==> src/rtl/bcd_pkg.sv <==
// rtl/bcd_pkg.sv - shared types, constants and helpers for the BCD down-counter
package bcd_pkg;

    typedef logic [3:0] bcd_digit_t;

    localparam bcd_digit_t BCD_MAX = 4'd9;

    typedef enum logic [1:0] {
        ST_IDLE,
        ST_RUN,
        ST_HOLD,
        ST_DONE
    } state_t;

    function automatic logic is_bcd(input bcd_digit_t d);
        return (d <= BCD_MAX);
    endfunction

endpackage

==> src/rtl/bcd_down_digit.sv <==
// rtl/bcd_down_digit.sv - one BCD digit register with load and borrow chain
module bcd_down_digit
    import bcd_pkg::*;
(
    input  logic       clk,
    input  logic       reset_n,
    input  logic       load_i,
    input  bcd_digit_t load_digit_i,
    input  logic       borrow_i,
    output bcd_digit_t digit_o,
    output logic       borrow_o
);

    bcd_digit_t digit_q, digit_d;

    assign digit_o  = digit_q;
    assign borrow_o = borrow_i && (digit_q == 4'd0);

    always_comb begin
        digit_d = digit_q;
        if (load_i) begin
            digit_d = load_digit_i;
        end else if (borrow_i) begin
            digit_d = (digit_q == 4'd0) ? BCD_MAX : digit_q - 4'd1;
        end
    end

    always_ff @(posedge clk or negedge reset_n) begin
        if (!reset_n) begin
            digit_q <= 4'd0;
        end else begin
            digit_q <= digit_d;
        end
    end

endmodule

==> src/rtl/bcd_down_counter.sv <==
// rtl/bcd_down_counter.sv - multi-digit BCD countdown timer; BCD_AUTO_RELOAD_EN enables periodic reload
module bcd_down_counter
    import bcd_pkg::*;
#(
    parameter int NDIG = 2
) (
    input  logic              clk,
    input  logic              reset_n,
    input  logic              load,
    input  logic [4*NDIG-1:0] load_val,
    input  logic              start,
    input  logic              pause,
    input  logic              tick,
    output logic [4*NDIG-1:0] count,
    output logic              busy,
    output logic              zero,
    output logic              done,
    output logic              load_err
);

    localparam int CW = 4 * NDIG;

    state_t        state_q, state_d;
    logic          done_q, done_d;
    logic          load_err_q, load_err_d;
    logic          load_ok;
    logic          digit_load;
    logic          dec_en;
    logic          count_zero;
    logic          count_one;
    logic [CW-1:0] load_src;
    logic [NDIG:0] borrow;
    logic          borrow_unused;

`ifdef BCD_AUTO_RELOAD_EN
    logic [CW-1:0] reload_q;

    always_ff @(posedge clk or negedge reset_n) begin
        if (!reset_n) begin
            reload_q <= '0;
        end else if (load && load_ok) begin
            reload_q <= load_val;
        end
    end
`endif

    assign count_zero = (count == '0);
    assign count_one  = (count == CW'(1));

    always_comb begin
        load_ok = 1'b1;
        for (int i = 0; i < NDIG; i++) begin
            if (!is_bcd(load_val[4*i +: 4])) begin
                load_ok = 1'b0;
            end
        end
    end

    always_comb begin
        state_d    = state_q;
        done_d     = 1'b0;
        load_err_d = 1'b0;
        digit_load = 1'b0;
        dec_en     = 1'b0;
        load_src   = load_val;
        if (load) begin
            if (load_ok) begin
                digit_load = 1'b1;
                state_d    = ST_IDLE;
            end else begin
                load_err_d = 1'b1;
            end
        end else begin
            case (state_q)
                ST_IDLE, ST_HOLD: begin
                    if (start) begin
                        if (count_zero) begin
                            state_d = ST_DONE;
                            done_d  = 1'b1;
                        end else begin
                            state_d = ST_RUN;
                        end
                    end
                end
                ST_RUN: begin
`ifdef BCD_AUTO_RELOAD_EN
                    // Count sits at zero for exactly one RUN cycle (the done cycle) before reloading.
                    if (count_zero) begin
                        digit_load = 1'b1;
                        load_src   = reload_q;
                    end else
`endif
                    if (pause) begin
                        state_d = ST_HOLD;
                    end else if (tick) begin
                        dec_en = 1'b1;
                        if (count_one) begin
                            done_d  = 1'b1;
`ifdef BCD_AUTO_RELOAD_EN
                            state_d = (reload_q == '0) ? ST_DONE : ST_RUN;
`else
                            state_d = ST_DONE;
`endif
                        end
                    end
                end
                default: ;
            endcase
        end
    end

    assign borrow[0] = dec_en;

    for (genvar g = 0; g < NDIG; g++) begin : g_digit
        bcd_down_digit u_digit (
            .clk          (clk),
            .reset_n      (reset_n),
            .load_i       (digit_load),
            .load_digit_i (load_src[4*g +: 4]),
            .borrow_i     (borrow[g]),
            .digit_o      (count[4*g +: 4]),
            .borrow_o     (borrow[g+1])
        );
    end

    // Decrement is never enabled at zero, so the top digit cannot borrow.
    assign borrow_unused = borrow[NDIG];

    always_ff @(posedge clk or negedge reset_n) begin
        if (!reset_n) begin
            state_q    <= ST_IDLE;
            done_q     <= 1'b0;
            load_err_q <= 1'b0;
        end else begin
            state_q    <= state_d;
            done_q     <= done_d;
            load_err_q <= load_err_d;
        end
    end

    assign busy     = (state_q == ST_RUN);
    assign zero     = count_zero;
    assign done     = done_q;
    assign load_err = load_err_q;

endmodule

==> config.mk <==
export PLATFORM = ihp-sg13g2
export DESIGN_NAME = bcd_down_counter
export DESIGN_NICKNAME = d
export VERILOG_FILES = /design/src/rtl/bcd_pkg.sv /design/src/rtl/bcd_down_digit.sv /design/src/rtl/bcd_down_counter.sv
export SDC_FILE = /design/constraint.sdc
export NUM_CORES = 1
export LEC_CHECK = 0
export ABC_AREA = 0
export BUFFER_PORTS_ARGS = -buffer_cell sg13g2_buf_2
export CAP_MARGIN = 20
export CORE_AREA = 17 17 80 83
export DETAILED_ROUTE_END_ITERATION = 7
export DIE_AREA = 0 0 97 100
export PLACE_DENSITY = 0.64
export SKIP_CTS_REPAIR_TIMING = 1
export SYNTH_ARGS = -nofsm -noshare
export SYNTH_HDL_FRONTEND = slang
export SYNTH_SLANG_ARGS = --single-unit
==> constraint.sdc <==
create_clock -name clk -period 2.9 [get_ports clk]
set_clock_uncertainty 0.15 [all_clocks]
set_input_delay 0.58 -clock clk [delete_from_list [all_inputs] [get_ports clk]]
set_output_delay 0.58 -clock clk [all_outputs]
set_load 0.02 [all_outputs]
Word-level counts from Yosys, hierarchy flattened. Index checks and enable logic that the tools add are counted.

Register bits: 12. Word-level logic and storage cells: 57. Output and inout bits: 12.

Equal/unequal tests: 7. Reduce and logical (&&, ||, !) cells: 10. Multiplexer cells: 31. Magnitude comparators: 2. $add $sub $neg: 2.

Operator list (count): $mux W4 (6); $mux W1 (16); $mux W2 (7); $eq A8 B1 Y1 const B (1); $le A4 B4 Y1 const B (2); $logic_not A4 Y1 (2); $logic_not A8 Y1 (1); $sub A4 B1 Y4 const B (2); $reduce_and A5 Y1 (1); $ne A4 B3 Y1 const B (1); $ne A4 B4 Y1 const B (1); $pmux W2 S2 (1); $reduce_bool A2 Y1 (2); $ne A3 B3 Y1 const B (1); $reduce_bool A3 Y1 (1); $eq A2 B1 Y1 const B (1); $eq A2 B2 Y1 const B (1); $logic_not A2 Y1 (1); $ne A2 B1 Y1 const B (1); $pmux W1 S2 (1); $reduce_or A2 Y1 (1); $logic_and A1 B1 Y1 (1).

Longest topological paths before layout.
Depth in word-level cells: 7. Depth in mapped cells: 6.

Hierarchy. Synthesis repeated with hierarchy kept, for this count alone.

Cell total of the unflattened synthesis: 89. Area total of the unflattened synthesis: 1322.6 um2.

By module, submodules not included: bcd_down_digit (cells each 29, area each 428.2 um2, instances 2); bcd_down_counter (cells each 31, area each 466.3 um2, instances 1).

Least setup slack after synthesis. OpenSTA, ideal clock, no wires.

Path type: input -> register. Start: input port load. End: register g_digit[0].u_digit.digit_q[2]. Stages: 5. Path slack: 1.359 ns. Library setup time: 0.122 ns. Buffers on the path: 1. Data required time: 2.628 ns. Arrival time: 1.269 ns. Path through: nor2_1 > and4_1 > buf_2 > mux2_1 > mux2_1.

Cells in the longest elaborated chain, start to end: 2.

RTL lines: start, declared (RTL line bcd_down_counter.sv:9) `input logic load,`; $mux W1 (RTL line bcd_down_counter.sv:66) `if (load) begin`; $mux W4 or $reduce_bool A2 Y1 (tied branches); end signal, assigned (RTL line bcd_down_digit.sv:32) `digit_q <= digit_d;`; end, declared (RTL line bcd_down_digit.sv:14) `bcd_digit_t digit_q, digit_d;`.

Parallel ways exist; a longest one is shown, timed or not. A chain may end at the register's enable or synchronous reset.

Final worst setup path.
Start: register g_digit[0].u_digit.digit_q[2]. End: output port zero.

Cells in the longest elaborated chain, start to end: 1.

RTL lines: $logic_not A8 Y1 (RTL line bcd_down_counter.sv:47) `assign count_zero = (count == '0);`; end, declared (RTL line bcd_down_counter.sv:16) `output logic zero,`.

No other way between the ends.

==> flow_summary.toml <==
[status]
status = "complete, no violations"

[critical_path]
endpoint_kind = "primary output"
rr_startpoint = "state_q[1]"
cp.required_ns = 2.17
cp-start-kind = "flip-flop"
worstPathCellList = "nor4_2 -> nand3_1 -> inv_1 -> buf_2"
critical_path_arrival_ns = 0.92
critical_path_class = "flip-flop to primary output"
cpPeakStageDelay_ns = 0.26
critPathCapture = "zero"
ff2ff_setup_slack_ns = 1.55
crit_fanout = 8
critPathLaunch = "g_digit[0].u_digit.digit_o[2]"
timing.rr.end = "g_digit[0].u_digit.digit_o[2]"
critical-path-slowest-cell = "dfrbpq_1"
ff2ff_path_depth = 6

[detailed_routing]
via_per_inst = 5.90
avgRoutedWirePerCell_microns = 22.5
drt_iter0_markers = 28
firstDrtPassIters = 4
wl_microns = 2640
dr_total_vias = 690
drc_errors = 0
antenna_left = 0

[die]
fp.dieW_microns = 97
die_area_sq_mm = 0.00970
dieHeight_microns = 100
tapCellCount = 0
pin_count = 26
start_util_pct = 36.0
rows = 16
fp.coreArea_sq_mm = 0.00377

[synthesis]
netlist_area_sq_mm = 0.00136
synth_cells = 88
syn_area_per_cell_sq_um = 15.4
synth_warnings = 1
syn_nets = 102
ys_ff_latch = 12
synth.distinct_cells = 29
synth-seq-area-share_pct = 43.3

[power]
p_total_uw = 515
p_per_area_mw_per_mm2 = 319
p_leak_uw = 0.139
ir_worst_vdd_uv = 1470

[timing]
setup-tns-final_ns = 0
finalSetupViolCount = 0
drv_fanout = 0
fmax_mhz = 607
period_minus_slack_ns = 1.65
finalHoldViolCount = 0
slew_viol_final = 0
period_share_pct = 56.8
rsz0062_at_grt = "no"
worstMarginPinSlew_ns = 0.209
slew_headroom_pct = 91.7

[cts]
cts.reportedPaths.clkPinSlew_ns = 0.07
htreeDepth = 1
cts_root_buf = "buf_2"
clock_latency_ns = 0.17
cts_max_path_buffers = 2
cts_tree = "built"
clkSinkCount = 12
cts_buffers = 3

[finish]
final_util_pct = 42.7
num_antenna_cells = 0
drive_above_1_share_pct = 27.4
syn_to_final_growth_pct = 18.6
final_cell_mix = "buf_2 (28), dfrbpq_1 (12), o21ai_1 (7)"
nNetsFinal = 133
final_cells = 117
final_common_cell = "buf_2"

[place]
routabilityCongestion = 0.474
place_hpwl_microns = 2140
io_buffers = 25
placed_cells_incl_taps = 114

[global_route]
grt_usage_pct = 4.16
grt_pass1_wl_microns = 4350
grt_max_degree = 9
grt_pass1_vias = 748
grt_overflow_total = 0
grt_antenna_before_repair = 0

[flow_run]
cap_viol_max_count = 0

[worst_hold_path]
hold_class = "flip-flop to flip-flop"
[how the worst min path moves through the flow]
stage	depth (start not counted)	from	slack, ns	end
2_1_floorplan	1	state_q[1]	0.15	state_q[1]
3_3_place_gp	1	state_q[1]	0.16	state_q[1]
3_5_place_dp	1	state_q[1]	0.16	state_q[1]
4_1_cts	1	state_q[1]	0.18	state_q[1]
5_1_grt	1	state_q[1]	0.21	state_q[1]
6_report	1	state_q[1]	0.18	state_q[1]
[layer usage]
layer	track usage, %	wire (microns)	vias up
Metal1	-	-	386
Metal5	0	0	-
Metal3	6.00	1110	9
Metal4	0	52	0
Metal2	11.5	1470	295
[stage by stage]
stage          cell area [sq um]  setup WS [ns]  hold WS [ns]
3_5_place_dp                1580           1.19         0.161
3_3_place_gp                1580           1.22         0.158
4_1_cts                     1610           1.25         0.180
5_1_grt                     1610           1.15         0.211
6_report                    1610           1.25         0.179
2_1_floorplan               1360           1.36         0.147
[report_power, final]
part | internal (uW) | switching [uW]
sequential | 274 | 27.7
clock | 20.7 | 32.2
combinational | 71.4 | 88.5
total | 366 | 148
[critical path: cells and delay by family, from the launching register on]
kind / cells / cell delay [ns]
simple gates: 2 / 0.35
flops: 1 / 0.26
buf+inv: 2 / 0.15
[sequential cells by signal, indices dropped and copies added (netlist names)]
register	cells
g_digit.u_digit.digit_o	8
state_q	2
done	1
load_err	1
[area by class of cell]
type / count / area, sq um
clock buffers: 3 / 27.2
fillers: 250 / 2160
inverters: 7 / 39.9
multi-input cells: 66 / 700
flip-flops and latches: 12 / 588
repair buffers: 29 / 256
[cells in the mapped netlist, drive strengths merged]
library cell | count | share of area (%)
nor2b | 3 | 2.0
nand2b | 1 | 0.67
nand4 | 4 | 3.2
inv | 7 | 2.9
nand3 | 4 | 2.7
a221oi | 3 | 3.2
or2 | 1 | 0.67
nand2 | 6 | 3.2
nor4 | 1 | 1.6
xor2 | 1 | 1.1
or4 | 1 | 1.2
nand3b | 1 | 0.93
xnor2 | 1 | 1.1
dfrbpq | 12 | 43
buf | 3 | 2.3
and2 | 5 | 3.3
mux2 | 4 | 5.3
nor3 | 3 | 2.0
or3 | 2 | 1.9
and3 | 1 | 0.93
a21oi | 5 | 3.3
and4 | 2 | 2.1
o21ai | 7 | 4.7
a22oi | 3 | 2.4
nor2 | 7 | 4.0
[cells by family (layout without fill, tap and decap cells)]
kind of cell,after synthesis,count (layout),share of synthesized area [%]
AOI/OAI and AO/OA,18,18,13.6
muxes,4,4,5.34
and+or+nand+nor,42,42,30.4
xor gates and xnor gates,2,2,2.14
buffers and inverters,10,39,5.21
DFF,12,12,43.3
Note: power is estimated with default switching activity, not from simulation.
